## src/rtl/player_car_ctrl.sv

```systemverilog
// Player car motion and IDLE/RUN/CRASH controller.
// Steps once per video frame, clamps to the road, blinks and respawns on crash.
module player_car_ctrl #(
  parameter int X_INIT       = 305,
  parameter int Y_INIT       = 405,
  parameter int X_MIN        = 160,
  parameter int X_MAX        = 448,
  parameter int Y_MIN        = 0,
  parameter int Y_MAX        = 416,
  parameter int STEP         = 4,
  parameter int CRASH_FRAMES = 60,
  parameter int BLINK_FRAMES = 8
) (
  input  logic       clk,
  input  logic       reset,
  input  logic [9:0] pix_row,
  input  logic [9:0] pix_col,
  input  logic       btn_left,
  input  logic       btn_right,
  input  logic       btn_up,
  input  logic       btn_down,
  input  logic       game_start,
  input  logic       collision,
  output logic [9:0] car_yellowX,
  output logic [9:0] car_yellowY,
  output logic       car_visible,
  output logic [1:0] ctrl_state,
  output logic [7:0] crash_count
);

  localparam int FW = $clog2(CRASH_FRAMES + 1);
  localparam int BW = $clog2(BLINK_FRAMES + 1);

  localparam logic [9:0] XI  = 10'(X_INIT);
  localparam logic [9:0] YI  = 10'(Y_INIT);
  localparam logic [9:0] XMN = 10'(X_MIN);
  localparam logic [9:0] XMX = 10'(X_MAX);
  localparam logic [9:0] YMN = 10'(Y_MIN);
  localparam logic [9:0] YMX = 10'(Y_MAX);
  localparam logic [9:0] STP = 10'(STEP);

  localparam logic [FW-1:0] FLOAD = FW'(CRASH_FRAMES);
  localparam logic [BW-1:0] BLOAD = BW'(BLINK_FRAMES);

  typedef enum logic [1:0] {
    IDLE  = 2'b00,
    RUN   = 2'b01,
    CRASH = 2'b10
  } state_t;

  state_t        state, state_nx;
  logic          cond_q, cond_qq, tick;
  logic          hit, hit_nx;
  logic [9:0]    x, x_nx, x_mv;
  logic [9:0]    y, y_nx, y_mv;
  logic          vis, vis_nx;
  logic [7:0]    cnt, cnt_nx;
  logic [FW-1:0] fcnt, fcnt_nx;
  logic [BW-1:0] bcnt, bcnt_nx;

  logic frame_cond;
  logic mv_l, mv_r, mv_u, mv_d;

  assign frame_cond = (pix_row == 10'd480) && (pix_col == 10'd0);

  assign mv_l = btn_left  & ~btn_right;
  assign mv_r = btn_right & ~btn_left;
  assign mv_u = btn_up    & ~btn_down;
  assign mv_d = btn_down  & ~btn_up;

  // Clamp before the step so unsigned position never wraps.
  always_comb begin
    x_mv = x;
    unique case (1'b1)
      mv_l:    x_mv = (x < XMN + STP) ? XMN : x - STP;
      mv_r:    x_mv = (x > XMX - STP) ? XMX : x + STP;
      default: x_mv = x;
    endcase
  end

  always_comb begin
    y_mv = y;
    unique case (1'b1)
      mv_u:    y_mv = (y < YMN + STP) ? YMN : y - STP;
      mv_d:    y_mv = (y > YMX - STP) ? YMX : y + STP;
      default: y_mv = y;
    endcase
  end

  always_comb begin
    state_nx = state;
    x_nx     = x;
    y_nx     = y;
    vis_nx   = vis;
    cnt_nx   = cnt;
    fcnt_nx  = fcnt;
    bcnt_nx  = bcnt;
    hit_nx   = 1'b0;
    case (state)
      IDLE: begin
        x_nx   = XI;
        y_nx   = YI;
        vis_nx = 1'b1;
        if (game_start) state_nx = RUN;
      end
      RUN: begin
        // A collision on the tick cycle survives the clear.
        hit_nx = collision | (hit & ~tick);
        if (tick) begin
          if (hit) begin
            state_nx = CRASH;
            hit_nx   = 1'b0;
            vis_nx   = 1'b0;
            fcnt_nx  = FLOAD;
            bcnt_nx  = BLOAD;
            cnt_nx   = (cnt == 8'hFF) ? cnt : cnt + 8'd1;
          end else begin
            x_nx = x_mv;
            y_nx = y_mv;
          end
        end
      end
      CRASH: begin
        if (tick) begin
          fcnt_nx = fcnt - 1'b1;
          if (bcnt == BW'(1)) begin
            vis_nx  = ~vis;
            bcnt_nx = BLOAD;
          end else begin
            bcnt_nx = bcnt - 1'b1;
          end
          if (fcnt == FW'(1)) begin
            state_nx = RUN;
            x_nx     = XI;
            y_nx     = YI;
            vis_nx   = 1'b1;
          end
        end
      end
      default: state_nx = IDLE;
    endcase
  end

  always_ff @(posedge clk or negedge reset) begin
    if (!reset) begin
      cond_q  <= 1'b0;
      cond_qq <= 1'b0;
      tick    <= 1'b0;
      state   <= IDLE;
      hit     <= 1'b0;
      x       <= XI;
      y       <= YI;
      vis     <= 1'b1;
      cnt     <= 8'd0;
      fcnt    <= '0;
      bcnt    <= '0;
    end else begin
      cond_q  <= frame_cond;
      cond_qq <= cond_q;
      tick    <= cond_q & ~cond_qq;
      state   <= state_nx;
      hit     <= hit_nx;
      x       <= x_nx;
      y       <= y_nx;
      vis     <= vis_nx;
      cnt     <= cnt_nx;
      fcnt    <= fcnt_nx;
      bcnt    <= bcnt_nx;
    end
  end

  assign car_yellowX = x;
  assign car_yellowY = y;
  assign car_visible = vis;
  assign ctrl_state  = state;
  assign crash_count = cnt;

endmodule

```

## config.mk

```make
export PLATFORM = ihp-sg13g2
export DESIGN_NAME = player_car_ctrl
export DESIGN_NICKNAME = d
export VERILOG_FILES = /design/src/rtl/player_car_ctrl.sv
export SDC_FILE = /design/constraint.sdc
export NUM_CORES = 1
export LEC_CHECK = 0
export BUFFER_PORTS_ARGS = -buffer_cell sg13g2_buf_2
export CORE_MARGIN = 20
export CORE_UTILIZATION = 48
export CTS_CLUSTER_DIAMETER = 200
export DETAILED_ROUTE_END_ITERATION = 12
export PLACE_DENSITY = 0.78
export SLEW_MARGIN = 10
export SYNTH_ARGS = -nofsm -noshare
export SYNTH_HDL_FRONTEND = slang
export SYNTH_SLANG_ARGS = --single-unit
export TNS_END_PERCENT = 1
```

## constraint.sdc

```tcl
create_clock -name clk -period 1.5 [get_ports clk]
set_input_delay 0.225 -clock clk [delete_from_list [all_inputs] [get_ports clk]]
set_output_delay 0.225 -clock clk [all_outputs]
set_load 0.05 [all_outputs]
```

==> results.txt, run 1 <==
The run finished with clean final reports. The worst path in the final design needs a cycle of 1.28 ns, including I/O delays and setup. The post-CTS setup buffer count was 0.

In this run the cell area of the synthesized design comes to 0.00505 mm^2. The number of design rule violations left after detail routing was 0; the layout-stage area growth over the synthesis result was 13.3%. The logs give 0 for the initial antenna violation count and 35 for the unique cell type count in the Yosys netlist. For the sequential fraction of the synthesis area, the log shows 41.7%.

The chip width is 143 um. The min-delay analysis places its worst path in the category in2reg. The floorplan has 26 rows. The total power per unit cell area is 368 mW/mm^2. TritonCTS built the clock tree.

The clock tree root driver cell was sg13g2_buf_4. Clock-pin slew was measured on the worst setup and hold paths at 0.04 ns. In the final layout, the multi-input gates occupy 0.00266 mm^2.

For the switching power, the log shows 0.332 mW. Entering global routing, the biggest net connects 9 pins. The filler cells instantiated in the layout total 573. Registers are responsible for 71.5% of the overall power.

The number of synthesized register bits was 43. The floorplan step set the die height to 143 um. The logs give 17000 um for the global-route wire length before repair and 0 for the number of antenna-violating nets in the routed design. The first detailed-routing pass ran for 4 iterations. The max-fanout violation count is 0, and the net total in the final layout is 446.

The post-route netlist has 17.6% of its cells at a drive strength greater than 1. The run gives 2760 as the via count of the first global-routing pass. The number of well taps was 0; the overall overflow remaining after global route was 0. The share of total power dissipated in combinational logic is 5.0%.

In this run, post-CTS hold repair placed 0 buffers. The flip-flop and latch area is 0.00211 mm^2, and the number of warnings reported in the yosys synthesis log is 1. The final routed wire length divided by cell count works out to 25.3 um. The slew at the pin closest to its max-slew limit was 0.289 ns; the count of final setup violators was 0.

The tree built by TritonCTS fans out to 43 sinks. Maximum frequency from static timing analysis: 780 MHz. The H-tree depth was 3. The final critical path takes up 85.5% of the cycle.

Dividing the detail-routed via count by the number of cells gives 6.64. The top flip-flop cell by instance count after synthesis is sg13g2_dfrbpq_1. The tools report the routability congestion estimate as 0.549. Cell internal power was estimated by the tool at 1.77 mW. The worst pin sits at a relative slew slack of 88.5%. Startpoint type of the worst setup path: a register. Summing all placed instances gives a cell area of 0.00557 mm^2. TritonCTS created 9 clock buffers. For this configuration, the core starts out at a cell density of 50.3%. The maximum clock insertion buffer count was 2.

Summed over all layers, the routed wires come to 10700 um. The insertion delay to the later sink of the worst-skew pair was 0.23 ns; the post-cts sizing count was 0. The run gives 8420 um as the placed wire-length estimate after detailed placement.

The die footprint came out at 0.0203 mm^2. Synthesis handed over a netlist of 341 instances. The largest fanout of any net on the critical path is 7.

After the first detailed-routing iteration, the DRC count stood at 178. The critical path goes through nor4_2 -> and4_1 -> a21oi_2 -> a221oi_1 -> nand3_1. Data on the critical path is required at its endpoint by 1.60 ns.

Global routing used 7.34% of the available tracks across all layers. The share of total power dissipated in the clock network is 23.5%. Count of max-cap constraint violations: 0. The run gives 2797 as the routed via count. For this run, the slowest stage of the critical path takes 0.29 ns. After floorplanning, the core was sized to cover 0.0100 mm^2. In this run the tool buffered the top-level ports with 56 buffer cells. Setup repair after global routing left no endpoint under its margin.

In this run the count of I/O pins placed on the die edge is 59. The largest individual stage delay along the critical path comes from the cell sg13g2_nor4_2. With fillers left out, the area of the finished cells amounts to 0.00572 mm^2. In this run the static leakage power is 292 nW. Each instance of the synthesized netlist takes up on average 14.8 um^2. Category of the most critical setup path: reg2reg. The worst-case IR drop observed on VDD is 2.91 mV. Type of destination of the critical path: a register.

The logs give 0 for the number of max-slew violations in the final report and 0 ns for the final setup TNS. Switching portion of total power: 15.8%. Clock skew on the completed layout was measured at 0.00527 ns. The hold violation total from the final report is 0, and the endpoint arrival time on the critical path is 1.39 ns. The repair_antennas step left the layout with diodes totalling 0.
logic make-up (layout without fill, tap and decap cells):
kind of cell              Yosys count  after routing  share of synthesized area [%]
other                               1              2                          0.144
AOI/OAI and AO/OA                  80             80                           16.4
and+or+nand+nor                   168            168                           31.9
muxes                               4              4                           1.44
xor gates and xnor gates           10             10                           2.87
DFF                                43             43                           41.7
buffers and inverters              35            114                           5.60
power by group through the flow:
stage	clock [mW]	combinational, mW	sequential, mW
after global routing	0.552	0.114	1.50
after floorplan	0	0.0455	1.53
final	0.496	0.105	1.51
after CTS	0.510	0.104	1.51
after detailed placement	0	0.104	1.53
after global placement	0	0.103	1.53
worst paths after layout:
path                            depth (start not counted)  slack [ns]        endpoint      start
min in group asynchronous                               1        0.23  car_yellowY[7]      reset
max in group asynchronous                               3        0.85         bcnt[3]      reset
worst max-delay path                                    5        0.22  car_yellowX[3]    fcnt[1]
worst min-delay path                                    3        0.19             hit  collision
worst max register to register                          5        0.22  car_yellowX[3]    fcnt[1]
worst min register to register                          0        0.21         cond_qq     cond_q
cell usage in the layout (no fill, tap or decap), drive strengths merged, types with 16 or more instances in the layout:
master,instances
nor2b,16
nor2,23
dfrbpq,43
buf,84
nand2,28
a21oi,20
o21ai,34
inv,30
nor4,16
per-layer routing:
layer / vias to the layer above / wire length [um] / GRT usage, %
Metal1: 1412 / - / -
Metal2: 1293 / 5720 / 19.7
Metal3: 90 / 4430 / 10.8
Metal4: 2 / 497 / 0
Metal5: - / 20 / 0
state kept, by name (all words and copies together) (netlist names), 2 cells and up:
signal	count
bcnt	4
car_yellowX	9
car_yellowY	9
crash_count	8
ctrl_state	2
fcnt	6
area by class of cell:
cell class	instances	area share, %
Multi-Input combinational cell	262	46.4
Tie cell	2	0.254
Inverter	25	2.38
Clock buffer	9	2.28
Timing Repair Buffer	75	11.4
Sequential cell	43	36.8
Clock inverter	5	0.475
metrics by stage:
step	utilization, %	setup slack [ns]	power [mW]	cells	hold slack [ns]
after floorplan	-	0.129	1.57	342	0.191
after global placement	55.4	0.303	1.63	407	0.196
after detailed placement	55.4	0.260	1.63	407	0.199
after CTS	57.0	0.242	2.12	421	0.184
after global routing	57.0	0.147	2.17	421	0.171
final	57.0	0.218	2.11	421	0.191
worst max-delay path, delay by kind of cell, from the launching register on:
| kind | cells | cell delay (ns) |
|---|---|---|
| and+or+nand+nor | 3 | 0.66 |
| AOI/OAI and AO/OA | 2 | 0.29 |
| DFF | 1 | 0.22 |
synthesized netlist by cell type (7+ instances only):
library cell,count,area share [%]
sg13g2_nand2_1,27,3.9
sg13g2_nand4_1,10,2.2
sg13g2_a21oi_1,19,3.4
sg13g2_nor4_1,14,3.0
sg13g2_dfrbpq_1,43,42
sg13g2_a21o_1,11,2.8
sg13g2_a221oi_1,8,2.3
sg13g2_nor3_1,15,2.7
sg13g2_a22oi_1,7,1.5
sg13g2_nand2b_1,12,2.2
sg13g2_inv_1,25,2.7
sg13g2_nor2b_1,13,2.3
sg13g2_nor2_1,22,3.2
sg13g2_xnor2_1,8,2.3
sg13g2_nand3_1,15,2.7
sg13g2_o21ai_1,34,6.1
No activity file was read; power rests on OpenSTA's default activity.
==> inputs of run 2 (changes only) <==
--- a/config.mk
+++ b/config.mk
@@ -6,11 +6,13 @@
 export NUM_CORES = 1
 export LEC_CHECK = 0
 export BUFFER_PORTS_ARGS = -buffer_cell sg13g2_buf_2
+export CORE_ASPECT_RATIO = 1.1
 export CORE_MARGIN = 20
 export CORE_UTILIZATION = 48
 export CTS_CLUSTER_DIAMETER = 200
 export DETAILED_ROUTE_END_ITERATION = 12
-export PLACE_DENSITY = 0.78
+export MAX_ROUTING_LAYER = Metal4
+export PLACE_DENSITY = 0.71
 export SLEW_MARGIN = 10
 export SYNTH_ARGS = -nofsm -noshare
 export SYNTH_HDL_FRONTEND = slang
==> results.txt, run 2 (synthesized netlist as in run 1, its figures left out) <==
For this configuration, the core starts out at a cell density of 50.8%. The worst pin sits at a relative slew slack of 88.0%. The count of buffers inserted at the top-level ports works out to 56. The slew at the pin closest to its max-slew limit was 0.301 ns; the switching power was 0.328 mW. The critical path goes through nor4_2 -> and4_1 -> a21o_1 -> nand4_1 -> nand3_1. The final routed wire length divided by cell count was 24.9 um; the worst-case setup margin in the final layout was 0.222 ns.

The gate family responsible for the most delay along the worst path was simple AND/OR/NAND/NOR gates. The data required time of the worst path came out at 1.61 ns. The die covers 0.0203 mm^2.

Across the VDD grid, the largest voltage drop is 5.26 mV. The number of max-slew violations in the final report is 0. The tree is rooted in a sg13g2_buf_4. The chip width was 138 um; the share of post-route cells with drive strength above 1 was 17.6%.

Cells fill 57.5% of the core in the end. The congestion estimate from routability-driven global placement came to 0.745. The final setup TNS is 0 ns. Worst-path cell with the longest stage delay: sg13g2_and4_1. The run gives 0 as the hold violation total from the final report. Counting the buffers created by CTS gives 9.

The run gives 27 as the floorplan row count. The count of pins on the block boundary is 59, and the final period demand of the worst path is 1.28 ns. The tools report the final wirelength as 10500 um. The library cells used most frequently in the layout, excluding fill and tap cells, are 57 x sg13g2_buf_2, 43 x sg13g2_dfrbpq_1, 34 x sg13g2_o21ai_1, 30 x sg13g2_inv_1, 27 x sg13g2_nand2_1. Clock-pin slew was measured on the worst setup and hold paths at 0.05 ns. In this run the worst setup path begins at fcnt[1]. Category of the most critical setup path: reg2reg.

Startpoint type of the worst setup path: a register. The logs give 0 for the count of hold buffers inserted by post-cts repair and 407 for the cell total after placement. The clock tree synthesis step divided the H-tree into 3 levels.

No sink is reached through more buffers than the 2 on the longest clock path. The floorplan step set the die height to 148 um. The launch point of the worst reg-to-reg path was fcnt[1].

The combinational group share of total power was 4.9%; the sequential share of power was 71.7%. The number of inserted filler cells in the final layout is 573, and the worst-case clock skew is 0.00549 ns. The worst hold path begins at pix_row[3]. The overall overflow remaining after global route is 0. Once detail routing completed, the nets flagged for antenna violations numbered 0.

The first global-routing pass estimated 16900 um of wire. The finished layout holds 421 standard cells, fillers aside. After legalization and detailed placement, the total HPWL measured 8190 um. Before CTS, the worst setup slack after placement is 0.254 ns.

The initial antenna violation count was 0. Count of max-cap constraint violations: 0. Leaving out fill and tap cells, the most frequent cell in the layout is sg13g2_buf_2. The first TritonRoute pass finished after 4 iterations.

In this design, the stage delay of the slowest critical-path cell is 0.27 ns. Dividing total power by cell area gives a power density of 368 mW/mm^2. For the count of final setup violators, the log shows 0.

TritonCTS built the clock tree. The maximum frequency from static timing analysis is 783 MHz. In this run, the clock network consumes 23.4% of the power. Global routing used 10.1% of the available tracks across all layers. 0 antenna diodes ended up in the layout. The via count of the first global-routing pass is 2791. The power consumption is 2.10 mW. The tools report the routed via count as 2723. The worst setup path is captured at a register. The area growth from synthesis to layout is 13.2%.

Entering global routing, the biggest net connects 9 pins. The max-fanout violation count is 0, and the fraction of the cycle the final worst path needs is 85.2%. Dividing the detail-routed via count by the number of cells gives 6.47. The tools report the internal power of the cells as 1.77 mW. The total clock sinks came out at 43.

The net count of the finished layout is 446. Classification of the worst-slack hold path: in2reg. The flow inserted 0 tap cells. For the leakage power, the log shows 286 nW. The flow ran to the end, and the final reports show no timing, DRC or antenna violations.

Net switching is 15.6% of the power. In this run the worst path has a maximum fanout of 7. The endpoint arrival time on the critical path was 1.39 ns; the post-CTS setup buffer count was 0. Setup repair after global routing left no endpoint under its margin. The insertion delay to the later sink of the worst-skew pair was 0.23 ns; the number of DRC markers in iteration 0 was 175. After clock tree synthesis, the repair step resized 0 gates.

The floorplan step defined a core boundary enclosing 0.00994 mm^2. The critical path contains buffers and inverters numbering 0 combined. The number of design rule violations left after detail routing was 0.
run 2: worst paths after layout:
check | to | slack, ns | cells past startpoint
hold reg to reg | cond_qq | 0.21 | 0
min in group asynchronous | crash_count[0] | 0.25 | 1
setup reg to reg | car_yellowX[3] | 0.22 | 5
hold / removal | cond_q | 0.19 | 3
max in group asynchronous | car_yellowX[9] | 0.86 | 3
setup / recovery | car_yellowX[3] | 0.22 | 5
run 2: worst register-to-register path, stage by stage (launching register included):
cell and delay (ns):
sg13g2_dfrbpq_1 0.21, sg13g2_nor4_2 0.26, sg13g2_and4_1 0.27, sg13g2_a21o_1 0.20, sg13g2_nand4_1 0.17, sg13g2_nand3_1 0.06
run 2: metal layers:
metal / track usage [%] / part of all wire (%) / up-vias / wire length, um
Metal1: - / - / 1409 / -
Metal2: 18.4 / 50 / 1230 / 5240
Metal3: 11.5 / 46 / 84 / 4860
Metal4: 0 / 3.8 / 0 / 398
Metal5: - / 0 / - / 0
run 2: power groups by stage:
stage	Combinational, mW	Clock, mW	Sequential (mW)
after floorplan	0.0455	0	1.53
after global placement	0.102	0	1.53
after detailed placement	0.103	0	1.53
after CTS	0.104	0.508	1.51
after global routing	0.113	0.554	1.50
final	0.104	0.492	1.51
run 2: per-stage QoR:
step | cell area [um^2] | hold slack (ns)
6_report | 5720 | 0.188
5_1_grt | 5720 | 0.156
4_1_cts | 5720 | 0.174
3_5_place_dp | 5560 | 0.201
3_3_place_gp | 5560 | 0.195
2_1_floorplan | 5060 | 0.191
run 2: cell type report:
type | instances | area (um^2) | area share [%]
Timing Repair Buffer | 75 | 648 | 11.3
Tie cell | 2 | 14.5 | 0.254
Inverter | 25 | 136 | 2.38
Sequential cell | 43 | 2110 | 36.8
Clock inverter | 5 | 27.2 | 0.476
Multi-Input combinational cell | 262 | 2660 | 46.4
Clock buffer | 9 | 131 | 2.28
==> inputs of run 3 (changes only) <==
--- a/config.mk
+++ b/config.mk
@@ -11,6 +11,7 @@
 export CORE_UTILIZATION = 48
 export CTS_CLUSTER_DIAMETER = 200
 export DETAILED_ROUTE_END_ITERATION = 12
+export GPL_TIMING_DRIVEN = 0
 export MAX_ROUTING_LAYER = Metal4
 export PLACE_DENSITY = 0.71
 export SLEW_MARGIN = 10
==> results.txt, run 3 (synthesized netlist as in run 1, its figures left out) <==
The flow ran to the end, and the final reports show no timing, DRC or antenna violations. The tools report the worst-case vdd ir drop as 5.75 mV. The worst hold path belongs to the class in2reg.

Once detailed placement completed, the half-perimeter wirelength came to 8270 um. The share of post-route cells with drive strength above 1 was 19.6%. Input and output buffers added on the ports amount to 56.

In the final layout, flip-flops and latches occupy 0.00211 mm^2. The run gives 23.8% as the proportion of power drawn by the clock network. The longest clock path from root to sink contains 2 buffers. The floorplan step set the die width to 138 um.

Startpoint type of the worst setup path: a register. In this run the count of I/O pins placed on the die edge is 59. The H-tree was split into 3 levels. After detailed routing, the number of remaining DRC violations is 0.

The worst register-to-register path has a depth of 11. The relative slew slack came out at 86.6%. Summed over all cells, the static leakage comes to 280 nW. The hold violation total from the final report is 0. Setup repair after global routing left no endpoint under its margin.

Once placement completed, the tool counted placed cells totaling 416. From bottom edge to top edge, the die measures 148 um. The number of vias per cell is 6.31. The top layer used by detailed routing is Metal4. The final period demand of the worst path came out at 1.40 ns. In this run the critical register-to-register path is launched from ctrl_state[0]. In this run the most critical hold path is launched from collision.

The number of well taps was 0; the final routed wire length divided by cell count was 24.5 um. In the final layout, the multi-input gates occupy 0.00266 mm^2. For this design the total switching power over the nets is 0.341 mW. After floorplanning, the core was divided into 27 placement rows.

The placeable core region is 0.00994 mm^2, and the combinational group share of total power is 5.1%. The tools report the internal power of the cells as 1.78 mW. Fraction of the cycle the final worst path needs: 93.2%. For this block, wires on Metal2 add up to 5470 um.

The run gives 458 as the net total in the final layout. Setup slack on the critical path of the routed design comes to 0.102 ns. The initial antenna violation count was 0. The die footprint is 0.0203 mm^2. The total power per unit cell area came out at 358 mW/mm^2. Data arrives at the worst endpoint at 1.51 ns.

For hold timing, the worst endpoint is hit. For the placed standard-cell area, the log shows 0.00570 mm^2. The tree is rooted in a sg13g2_buf_4. The clock arrives with 0.0105 ns of skew. The combined global-route utilization of all metal layers is 10.2%.

The first TritonRoute pass finished after 4 iterations. The routability congestion estimate is 0.750, and the antenna diode count is 0. The total clock sinks came out at 43.

The type of destination of the critical path was a register. TritonCTS built the clock tree. At the worst endpoint, the required time is 1.61 ns.

The run gives 0 ns as the final setup TNS. The switching portion of total power was 16.1%; the count of max-cap constraint violations was 0. Buffers inserted during clock tree synthesis total 9. Hold timing on the final database bottoms out at a slack of 0.168 ns.

The run gives 50.8% as the initial core utilization. At the placement stage, the worst setup path has a slack of -0.246 ns. Number of DRC markers in iteration 0: 210. Core occupancy in the finished layout: 59.5%. Entering global routing, the biggest net connects 9 pins. The library cell used most frequently in the layout, excluding fill and tap cells, is sg13g2_buf_2.

The category of the most critical setup path was reg2reg. The number of max-slew violations in the final report is 0, and the register-to-register setup slack is 0.10 ns. In this run the worst setup path begins at ctrl_state[0]. The reg-to-reg endpoint is crash_count[1].

From synthesis to final layout, the design area changed by 17.1%. The power consumption is 2.12 mW. Sequential cells burn 71.1% of the power.

The tools report the post-route non-filler standard cell count as 433. The number of antenna-violating nets in the routed design was 0. Global routing finished with a remaining overflow of 0. The max-fanout violation count was 0; the number of cells on the worst hold path was 3. The design area is 0.00592 mm^2. In the layout the commonest cells are 59 x sg13g2_buf_2, 42 x sg13g2_dfrbpq_1, 34 x sg13g2_o21ai_1, 30 x sg13g2_inv_1, 27 x sg13g2_nand2_1.

The Metal4 layer wire length in the routed design is 261 um, and the count of hold buffers inserted by post-cts repair is 0. The routed via count is 2731, and the largest fanout of any net on the critical path is 8. The tools report the via count of the first global-routing pass as 2785. For the final wirelength, the log shows 10600 um. The slew at the pin closest to its max-slew limit was 0.336 ns. The global-route wire length before repair was 16900 um; the routed length on Metal3 was 4890 um.

The filler cells instantiated in the layout total 549. Clock-pin slew was measured on the worst setup and hold paths at 0.05 ns. Setup violations remaining at the end of the flow were counted as 0.

The maximum frequency from static timing analysis is 715 MHz, and the insertion delay to the later sink of the worst-skew pair is 0.23 ns.
==> run 3: changes by cell type in the layout (fill, tap and decap cells not counted), sizes merged <==
cell | previous run | this run
buf | 84 | 96
==> run 3: layer usage <==
| metal | vias to the layer above | track usage, % |
|---|---|---|
| Metal1 | 1436 | - |
| Metal2 | 1240 | 18.0 |
| Metal3 | 55 | 11.9 |
| Metal4 | 0 | 0 |
| Metal5 | - | - |
==> run 3: worst max-delay path by stage <==
stage,cells after the start,end,slack [ns]
3_3_place_gp,6,car_yellowY[5],0.19
2_1_floorplan,7,crash_count[5],0.13
5_1_grt,11,crash_count[1],0.02
3_5_place_dp,9,crash_count[5],-0.25
4_1_cts,10,crash_count[5],0.04
6_report,11,crash_count[1],0.10
==> run 3: power groups by stage <==
| stage | Sequential, mW | Combinational, mW | Clock [mW] |
|---|---|---|---|
| 5_1_grt | 1.50 | 0.117 | 0.563 |
| 3_3_place_gp | 1.53 | 0.0985 | 0 |
| 4_1_cts | 1.50 | 0.108 | 0.520 |
| 2_1_floorplan | 1.53 | 0.0455 | 0 |
| 3_5_place_dp | 1.52 | 0.107 | 0 |
| 6_report | 1.51 | 0.108 | 0.504 |
==> run 3: area by class of cell <==
type	count	area share, %
Inverter	25	2.30
Clock buffer	9	2.21
Timing Repair Buffer	77	11.7
Buffer	10	2.48
Clock inverter	5	0.460
Multi-Input combinational cell	262	45.0
Sequential cell	43	35.6
Tie cell	2	0.245
==> run 3: worst max-delay path, stage by stage (launching register included) <==
cell,delay [ns]
sg13g2_dfrbpq_2,0.21
sg13g2_buf_16,0.08
sg13g2_buf_4,0.10
sg13g2_nor2b_2,0.12
sg13g2_buf_8,0.09
sg13g2_buf_4,0.11
sg13g2_nand3_1,0.10
sg13g2_buf_4,0.11
sg13g2_nor2_2,0.09
sg13g2_buf_2,0.11
sg13g2_nand2_1,0.06
sg13g2_xnor2_1,0.09
==> run 3: what timing repair did <==
item | in CTS | in global routing
pin swaps | 2 | 2
endpoints found under the setup margin | 18 | 3
setup buffers | 2 | 1
gates resized for setup | 4 | 2
